===== config.mk =====
export PLATFORM = ihp-sg13g2
export DESIGN_NAME = imem_ctrl
export DESIGN_NICKNAME = d
export VERILOG_FILES = /design/src/rtl/imem_ctrl.sv
export SDC_FILE = /design/constraint.sdc
export NUM_CORES = 1
export LEC_CHECK = 0
export BUFFER_PORTS_ARGS = -buffer_cell sg13g2_buf_2
export CORE_MARGIN = 22
export CORE_UTILIZATION = 35
export CTS_CLUSTER_DIAMETER = 120
export DETAILED_ROUTE_END_ITERATION = 12
export PLACE_DENSITY = 0.83
export SYNTH_ARGS = -nofsm -noshare
export SYNTH_HDL_FRONTEND = slang
export SYNTH_SLANG_ARGS = --single-unit

===== constraint.sdc =====
create_clock -name clk_i -period 1.5 [get_ports clk_i]
set_clock_uncertainty 0.05 [all_clocks]
set_input_delay 0.075 -clock clk_i [delete_from_list [all_inputs] [get_ports clk_i]]
set_output_delay 0.075 -clock clk_i [all_outputs]
set_load 0.005 [all_outputs]

===== src/rtl/imem_ctrl.sv =====
// Instruction memory controller: shares one single-port imem between loader, fetch and debug.
// Optional debug port and starvation arbitration are enabled by defining IMEM_CTRL_DBG_EN.
module imem_ctrl #(
    parameter int WIDTH      = 32,
    parameter int IMEM_W     = 13,
    parameter int STARVE_MAX = 8
) (
    input  logic              clk_i,
    input  logic              rst_i,
    input  logic              boot_skip_i,
    input  logic              reload_i,
    output logic              core_rst_o,
    input  logic              fetch_req_i,
    input  logic [IMEM_W-1:0] fetch_addr_i,
    output logic [WIDTH-1:0]  fetch_rdata_o,
    output logic              fetch_valid_o,
    output logic              fetch_stall_o,
    input  logic              ld_valid_i,
    output logic              ld_ready_o,
    input  logic [IMEM_W-1:0] ld_addr_i,
    input  logic [WIDTH-1:0]  ld_data_i,
    input  logic              ld_last_i,
    output logic              ld_err_o,
    input  logic              dbg_req_i,
    input  logic [IMEM_W-1:0] dbg_addr_i,
    output logic [WIDTH-1:0]  dbg_rdata_o,
    output logic              dbg_valid_o,
    output logic [IMEM_W-1:0] mem_addr_o,
    output logic              mem_we_o,
    output logic [WIDTH-1:0]  mem_wdata_o,
    input  logic [WIDTH-1:0]  mem_rdata_i,
    output logic [1:0]        state_o
);

    localparam int CNT_W = $clog2(STARVE_MAX + 1);
    localparam logic [CNT_W-1:0] STARVE_LIM = CNT_W'(STARVE_MAX);

    typedef enum logic [1:0] {
        LOAD = 2'd0,
        RUN  = 2'd1
    } state_t;

    state_t state, state_next;
    logic   ld_accept;
    logic   fetch_grant;
    logic   dbg_grant;
    logic   dbg_force;

`ifdef IMEM_CTRL_DBG_EN
    logic [CNT_W-1:0] starve_cnt;
    assign dbg_force = dbg_req_i && (starve_cnt == STARVE_LIM);
`else
    assign dbg_force = 1'b0;
`endif

    assign state_o = state;

    always_ff @(posedge clk_i) begin
        if (rst_i)
            state <= LOAD;
        else
            state <= state_next;
    end

    // Reset forces the LOAD-style handshake outputs but blocks any write.
    always_comb begin
        state_next    = state;
        core_rst_o    = 1'b1;
        ld_ready_o    = 1'b0;
        fetch_stall_o = 1'b0;
        mem_addr_o    = '0;
        mem_we_o      = 1'b0;
        mem_wdata_o   = '0;
        ld_accept     = 1'b0;
        fetch_grant   = 1'b0;
        dbg_grant     = 1'b0;
        if (rst_i) begin
            ld_ready_o = 1'b1;
        end else begin
            case (state)
                LOAD: begin
                    ld_ready_o  = 1'b1;
                    ld_accept   = ld_valid_i;
                    mem_addr_o  = ld_addr_i;
                    mem_wdata_o = ld_data_i;
                    mem_we_o    = ld_valid_i && (ld_addr_i[1:0] == 2'b00);
                    if ((ld_valid_i && ld_last_i) || boot_skip_i)
                        state_next = RUN;
                end
                RUN: begin
                    core_rst_o = 1'b0;
`ifdef IMEM_CTRL_DBG_EN
                    fetch_grant = fetch_req_i && !dbg_force;
                    dbg_grant   = dbg_req_i && (dbg_force || !fetch_req_i);
`else
                    fetch_grant = fetch_req_i;
`endif
                    mem_addr_o    = dbg_grant ? dbg_addr_i : fetch_addr_i;
                    fetch_stall_o = fetch_req_i && !fetch_grant;
                    if (reload_i)
                        state_next = LOAD;
                end
                default: state_next = LOAD;
            endcase
        end
    end

    always_ff @(posedge clk_i) begin
        if (rst_i) begin
            fetch_valid_o <= 1'b0;
            fetch_rdata_o <= '0;
            ld_err_o      <= 1'b0;
        end else begin
            fetch_valid_o <= fetch_grant;
            if (fetch_grant)
                fetch_rdata_o <= mem_rdata_i;
            if (ld_accept && (ld_addr_i[1:0] != 2'b00))
                ld_err_o <= 1'b1;
        end
    end

`ifdef IMEM_CTRL_DBG_EN
    // Counter tracks consecutive denied debug cycles; it saturates so the force stays asserted.
    always_ff @(posedge clk_i) begin
        if (rst_i) begin
            dbg_valid_o <= 1'b0;
            dbg_rdata_o <= '0;
            starve_cnt  <= '0;
        end else begin
            dbg_valid_o <= dbg_grant;
            if (dbg_grant)
                dbg_rdata_o <= mem_rdata_i;
            if ((state != RUN) || !dbg_req_i || dbg_grant)
                starve_cnt <= '0;
            else if (starve_cnt != STARVE_LIM)
                starve_cnt <= starve_cnt + 1'b1;
        end
    end
`else
    assign dbg_valid_o = 1'b0;
    assign dbg_rdata_o = '0;
    wire unused_dbg = ^{dbg_req_i, dbg_force, STARVE_LIM};
`endif

endmodule


==> out/metrics.yaml, run 1 <==
run:
  max_cap_viol_count: 0
setup_path:
  reg2reg_depth: 6
  cp_max_fo: 8
  crit_type: "register to register"
  required_ps: 1570
  r2r_start: "state_o[0]"
  r2r_end: "fetch_rdata_o[13]"
  rrSetupSlack_ps: 150
  crit_arrival_ps: 1420
  crit_path_end_kind: "register"
  worstSetupStartpointType: "register"
floorplan:
  start_util_pct: 36.0
  core_mm2: 0.0115
  rows: 28
  die_w_um: 153
  die_h_um: 153
  pin_count: 229
  well_tap_count: 0
  die_area_mm2: 0.0233
synth:
  yosysWarnings: 1
  synth_cells: 274
  netlist_area_mm2: 0.00413
  synthTopCellsByArea: "dfrbpq_1 42%, a21oi_2 11%, nand2_1 8.4%, nand2_2 8.2%, and2_1 7.5%"
  yosys.area.top_type_share_pct: 41.5
  yosys.area.top_type: "dfrbpq_1"
  synth-seq-cells: 35
  seq_area_frac_synth_pct: 41.5
  netlist-cell-type-count: 21
  syn-mean-instance-area_um2: 15.1
route:
  avgViaCountPerCell: 4.57
  drt_iter0_markers: 122
  ant_nets: 0
  avgRoutedWirePerCell_um: 26.4
  wl_um: 14200
  drt_pass1_iterations: 4
  drc: 0
  via_count: 2470
timing:
  maxSlewHeadroom_pct: 90.2
  layout_setup_ws_ps: 153
  final-max-slew-violation-count: 0
  fin_crit_sh_pct: 89.8
  drv_fanout: 0
  hold-worst-slack_ps: 53.2
  period_minus_slack_ps: 1350
  rsz0062_at_grt: "false"
  worst_pin_slew_ps: 245
  setup_viol: 0
  hold_violations: 0
  fin_setup_tns_ps: 0
  timing.fmax_mhz: 742
place:
  placed_area_mm2: 0.00583
  dpl_worst_slack_ps: 404
  place.gp.congestion: 0.651
  portBuffers: 179
  place_hpwl_um: 11800
global_route:
  grt.overflow.total: 0
  antenna_found_initial: 0
  busiest_layer: "Metal2"
  track_usage_pct: 8.24
  grt_pass1_wl_um: 20300
  metal4_usage_pct: 0.511
  grt_max_degree: 9
  metal3_usage_pct: 11.9
  metal2_usage_pct: 21.8
  grt_pass1_vias: 2552
layout:
  syn_to_final_growth_pct: 59.4
  drive_gt1_share_pct: 48.0
  nFillCells: 640
  layout.nets: 648
  final_common_cell: "buf_2"
  fin_area_mm2: 0.00658
  num_antenna_cells: 0
  final_cell_mix: "185 x buf_2, 48 x nand2_1, 36 x dlygate4sd3_1"
pwr:
  peakVddDrop_uv: 4090
  p_per_area_mw_per_mm2: 340
  p_leak_nw: 355
  total_power_mw: 2.24
run_status:
  status: "complete, no violations"
min_path:
  hp-class: "input pin to register"
  hold_depth: 3
  holdPathEnd: "ld_err_o"
  min_from: "ld_addr_i[0]"
cts:
  clk_path_buf_depth: 2
  cts_inserted_buffers: 9
  cts-root-buf: "buf_4"
  cts_setup_buffers: 0
  cts_tree: "built"
  insertion_delay_ps: 230
  cts.sinks: 35
  h-tree-depth: 3
  clk_pin_slew_worst_paths_ps: 40
[worst max path at each step]
stage,startpoint,endpoint,slack [ps]
2_1_floorplan,state_o[0],fetch_rdata_o[14],690
3_3_place_gp,state_o[0],mem_addr_o[0],400
3_5_place_dp,state_o[0],mem_addr_o[0],400
4_1_cts,state_o[0],fetch_rdata_o[13],130
5_1_grt,state_o[0],fetch_rdata_o[13],40
6_report,state_o[0],fetch_rdata_o[13],150
[where the power goes]
part / internal (mW) / switching (mW)
clock network: 0.229 / 0.226
registers: 1.31 / 0.0152
logic: 0.245 / 0.208
total: 1.79 / 0.449
[cell families after synthesis]
family	count (synthesis)	synth area share (%)
and+or+nand+nor	132	28.3
DFF	35	41.5
other	2	0.352
buffers and inverters	57	15.2
AOI/OAI and AO/OA	48	14.6
[timing repair]
action / CTS / global route
hold buffers: 36 / 0
setup endpoints to repair: 0 / 4
hold endpoints to repair: 34 / 0
resized for setup: 0 / 2
[state kept, by name, summed over array words and instances, names as in the netlist]
name           flops
ld_err_o           1
fetch_valid_o      1
state_o            1
fetch_rdata_o     32
[worst max-delay path, cell delays in order, from the launching register on]
cell and delay [ps]:
dfrbpq_1 270, nand2_2 170, buf_4 150, buf_2 110, nand2_1 60, a21oi_2 60
dlygate4sd3_1 370
[cells in the mapped netlist]
cell type  instances
nand2_2           31
nand2b_1          14
buf_2              8
nand2_1           48
a221oi_1           1
buf_1             38
dfrbpq_1          35
and2_1            34
buf_8              5
buf_4              1
tiehi              1
nor2b_1            1
tielo              1
nor2_1             2
a21oi_2           30
nor2_2             1
o21ai_1            1
inv_1              2
nor4_1             1
a21oi_1           16
buf_16             3
[area by class of cell]
class,count,area (µm²),share of cell area [%]
clock buffers,9,131,1.99
flip-flops and latches,35,1710,26.1
multi-input cells,180,1770,26.9
inverters,2,10.9,0.165
tie cells,70,508,7.72
repair buffers,239,2420,36.8
clock inverters,5,27.2,0.414
[through the flow]
stage	std cells	utilization, %
after floorplan	342	-
after global placement	490	50.8
after detailed placement	490	50.8
after CTS	540	57.3
after global routing	540	57.3
final	540	57.3
[metal layers]
| metal | vias to the layer above | wire length [µm] |
|---|---|---|
| Metal1 | 1314 | - |
| Metal5 | - | 0 |
| Metal2 | 1092 | 7790 |
| Metal4 | 0 | 432 |
| Metal3 | 64 | 6030 |
Power figures use the tool's default switching activity.
==> inputs of run 2 (changes only) <==
--- a/config.mk
+++ b/config.mk
@@ -5,12 +5,13 @@
 export SDC_FILE = /design/constraint.sdc
 export NUM_CORES = 1
 export LEC_CHECK = 0
+export ABC_AREA = 1
 export BUFFER_PORTS_ARGS = -buffer_cell sg13g2_buf_2
 export CORE_MARGIN = 22
 export CORE_UTILIZATION = 35
 export CTS_CLUSTER_DIAMETER = 120
 export DETAILED_ROUTE_END_ITERATION = 12
-export PLACE_DENSITY = 0.83
+export PLACE_DENSITY = 0.84
 export SYNTH_ARGS = -nofsm -noshare
 export SYNTH_HDL_FRONTEND = slang
 export SYNTH_SLANG_ARGS = --single-unit
==> run 2 against run 1 <==
Against the previous run: register-to-register slack improved by 80 ps; cell count down 0.56%; critical path type unchanged; combinational power shrank 1%; largest cell class unchanged; area after synthesis decreased by 5.6%; via count decreased by 3.2%; critical endpoint is now state_o[0]; utilization increased by 1.6 points; first-iteration DRC count is 34% lower; maximum frequency is 5.9% higher; wire length down 4.3%.
==> out/metrics.yaml, run 2 <==
pwr:
  switching_share_pct: 19.9
  pwr-share-comb_pct: 19.8
  total_power_mw: 2.25
  peakVddDrop_uv: 3980
  power.switching_uw: 448
  pwr-share-clk_pct: 20.1
  p_seq_share_pct: 60.0
  p_int_mw: 1.80
  p_leak_nw: 319
  p_per_area_mw_per_mm2: 356
setup_path:
  crit_arrival_ps: 1330
  worstSetupStartpointType: "register"
  crit_type: "register to register"
  crit_path_end_kind: "register"
  required_ps: 1560
  cp_max_fo: 8
route:
  drt_pass1_iterations: 4
  drt_iter0_markers: 81
  drc: 0
  via_count: 2390
  wl_um: 13600
  avgRoutedWirePerCell_um: 25.4
  ant_nets: 0
  avgViaCountPerCell: 4.45
floorplan:
  rows: 27
  die_h_um: 150
  core_mm2: 0.0107
  start_util_pct: 36.3
  well_tap_count: 0
  die_w_um: 150
  pin_count: 229
  die_area_mm2: 0.0224
synth:
  seq_area_frac_synth_pct: 44.0
  ys.flop_type: "dfrbpq_1"
  syn-mean-instance-area_um2: 14.3
  synth_commonest_cells: "51 x nand2_1, 39 x buf_1, 35 x dfrbpq_1, 35 x nor2b_1, 33 x nand3_1"
  netlist-cell-type-count: 20
  synth_cells: 272
  synth-seq-cells: 35
  yosys.area.top_type_share_pct: 44.0
  yosys.area.top_type: "dfrbpq_1"
  netlist_area_mm2: 0.00390
  yosysMostFrequentCell: "nand2_1"
  synthTopCellsByArea: "dfrbpq_1 44%, nand2_1 9.5%, nor2b_1 8.1%, nand2_2 8.1%, nand3_1 7.7%"
  yosysWarnings: 1
timing:
  maxSlewHeadroom_pct: 90.1
  setup_viol: 0
  fin_setup_tns_ps: 0
  fin_crit_sh_pct: 84.8
  final-max-slew-violation-count: 0
  worst_pin_slew_ps: 248
  rsz0062_at_grt: "false"
  drv_fanout: 0
  timing.fmax_mhz: 786
  hold_violations: 0
  period_minus_slack_ps: 1270
cts:
  cts.sinks: 35
  cts-root-buf: "buf_4"
  hold_buffers: 34
  h-tree-depth: 3
  clk_path_buf_depth: 2
  cts_inserted_buffers: 9
  insertion_delay_ps: 220
  cts_resized: 0
  cts_setup_buffers: 0
  cts_tree: "built"
  clk_pin_slew_worst_paths_ps: 40
layout:
  final_cell_mix: "180 x buf_2, 51 x nand2_1"
  drive_gt1_share_pct: 41.3
  largest_reg_flops: 32
  final_common_cell: "buf_2"
  layout.nets: 645
  final_util_pct: 58.9
  num_antenna_cells: 0
  syn_to_final_growth_pct: 62.2
  largest-register: "fetch_rdata_o"
place:
  place.gp.congestion: 0.613
  place_hpwl_um: 11300
  portBuffers: 179
global_route:
  grt_max_degree: 9
  grt.overflow.total: 0
  track_usage_pct: 8.00
  grt_pass1_wl_um: 19000
  grt_pass1_vias: 2450
  antenna_found_initial: 0
min_path:
  hp-class: "input pin to register"
run:
  max_cap_viol_count: 0
run_status:
  status: "complete, no violations"
-- run 2: cell types whose count changed after synthesis, sizes merged, moves of 4 or more --
cell,change
a21oi,-46
and2,-34
buf,-4
inv,+15
nand2b,-13
nand3,+33
nor2b,+34
o21ai,+12
-- run 2: layout make-up --
type / instances / area (µm²)
clock buffer: 9 / 131
multi-input combinational: 167 / 1470
timing repair buffer: 234 / 2330
tie: 70 / 508
fill: 600 / 4410
sequential: 35 / 1710
inverter: 17 / 136
clock inverter: 5 / 27.2
-- run 2: cell families after synthesis --
group / count (synthesis) / synth area share [%]
other: 2 / 0.372
buffers and inverters: 68 / 17.8
DFF: 35 / 44.0
and+or+nand+nor: 153 / 34.5
AOI/OAI and AO/OA: 14 / 3.30
-- run 2: path summary, 6_finish.rpt --
kind	startpoint	end	slack [ps]	cells past startpoint
hold reg to reg	fetch_rdata_o[16]	fetch_rdata_o[16]	240	2
setup / recovery	state_o[0]	state_o[0]	230	5
setup reg to reg	state_o[0]	state_o[0]	230	5
hold / removal	rst_i	ld_err_o	30	3
-- run 2: metrics by stage --
| stage | setup WS (ps) | hold WS (ps) | area, µm² | std cells |
|---|---|---|---|---|
| after floorplan | 707 | 121 | 4390 | 340 |
| after global placement | 351 | 189 | 5610 | 489 |
| after detailed placement | 318 | 193 | 5610 | 489 |
| after CTS | 211 | 28.2 | 6320 | 537 |
| after global routing | 125 | 18.0 | 6320 | 537 |
| final | 228 | 32.5 | 6320 | 537 |
-- run 2: worst max-delay path, stage by stage, from the launching register on --
cell and delay (ps):
dfrbpq_1 220, nor2_2 170, inv_2 90, buf_1 150, a22oi_1 100, dlygate4sd3_1 380
-- run 2: power by group through the flow --
stage	clock network, mW	logic [mW]	registers, mW
floorplan	0	0.189	1.36
global placement	0	0.370	1.36
detailed placement	0	0.380	1.37
CTS	0.472	0.438	1.35
global route	0.509	0.489	1.35
finish	0.454	0.447	1.35
-- run 2: metal layers --
layer / vias up / GRT usage (%) / routed length (µm)
Metal2: 1056 / 21.9 / 7640
Metal3: 48 / 11.0 / 5600
Metal4: 0 / 0.463 / 408
Metal1: 1286 / - / -
Metal5: - / 0 / 0
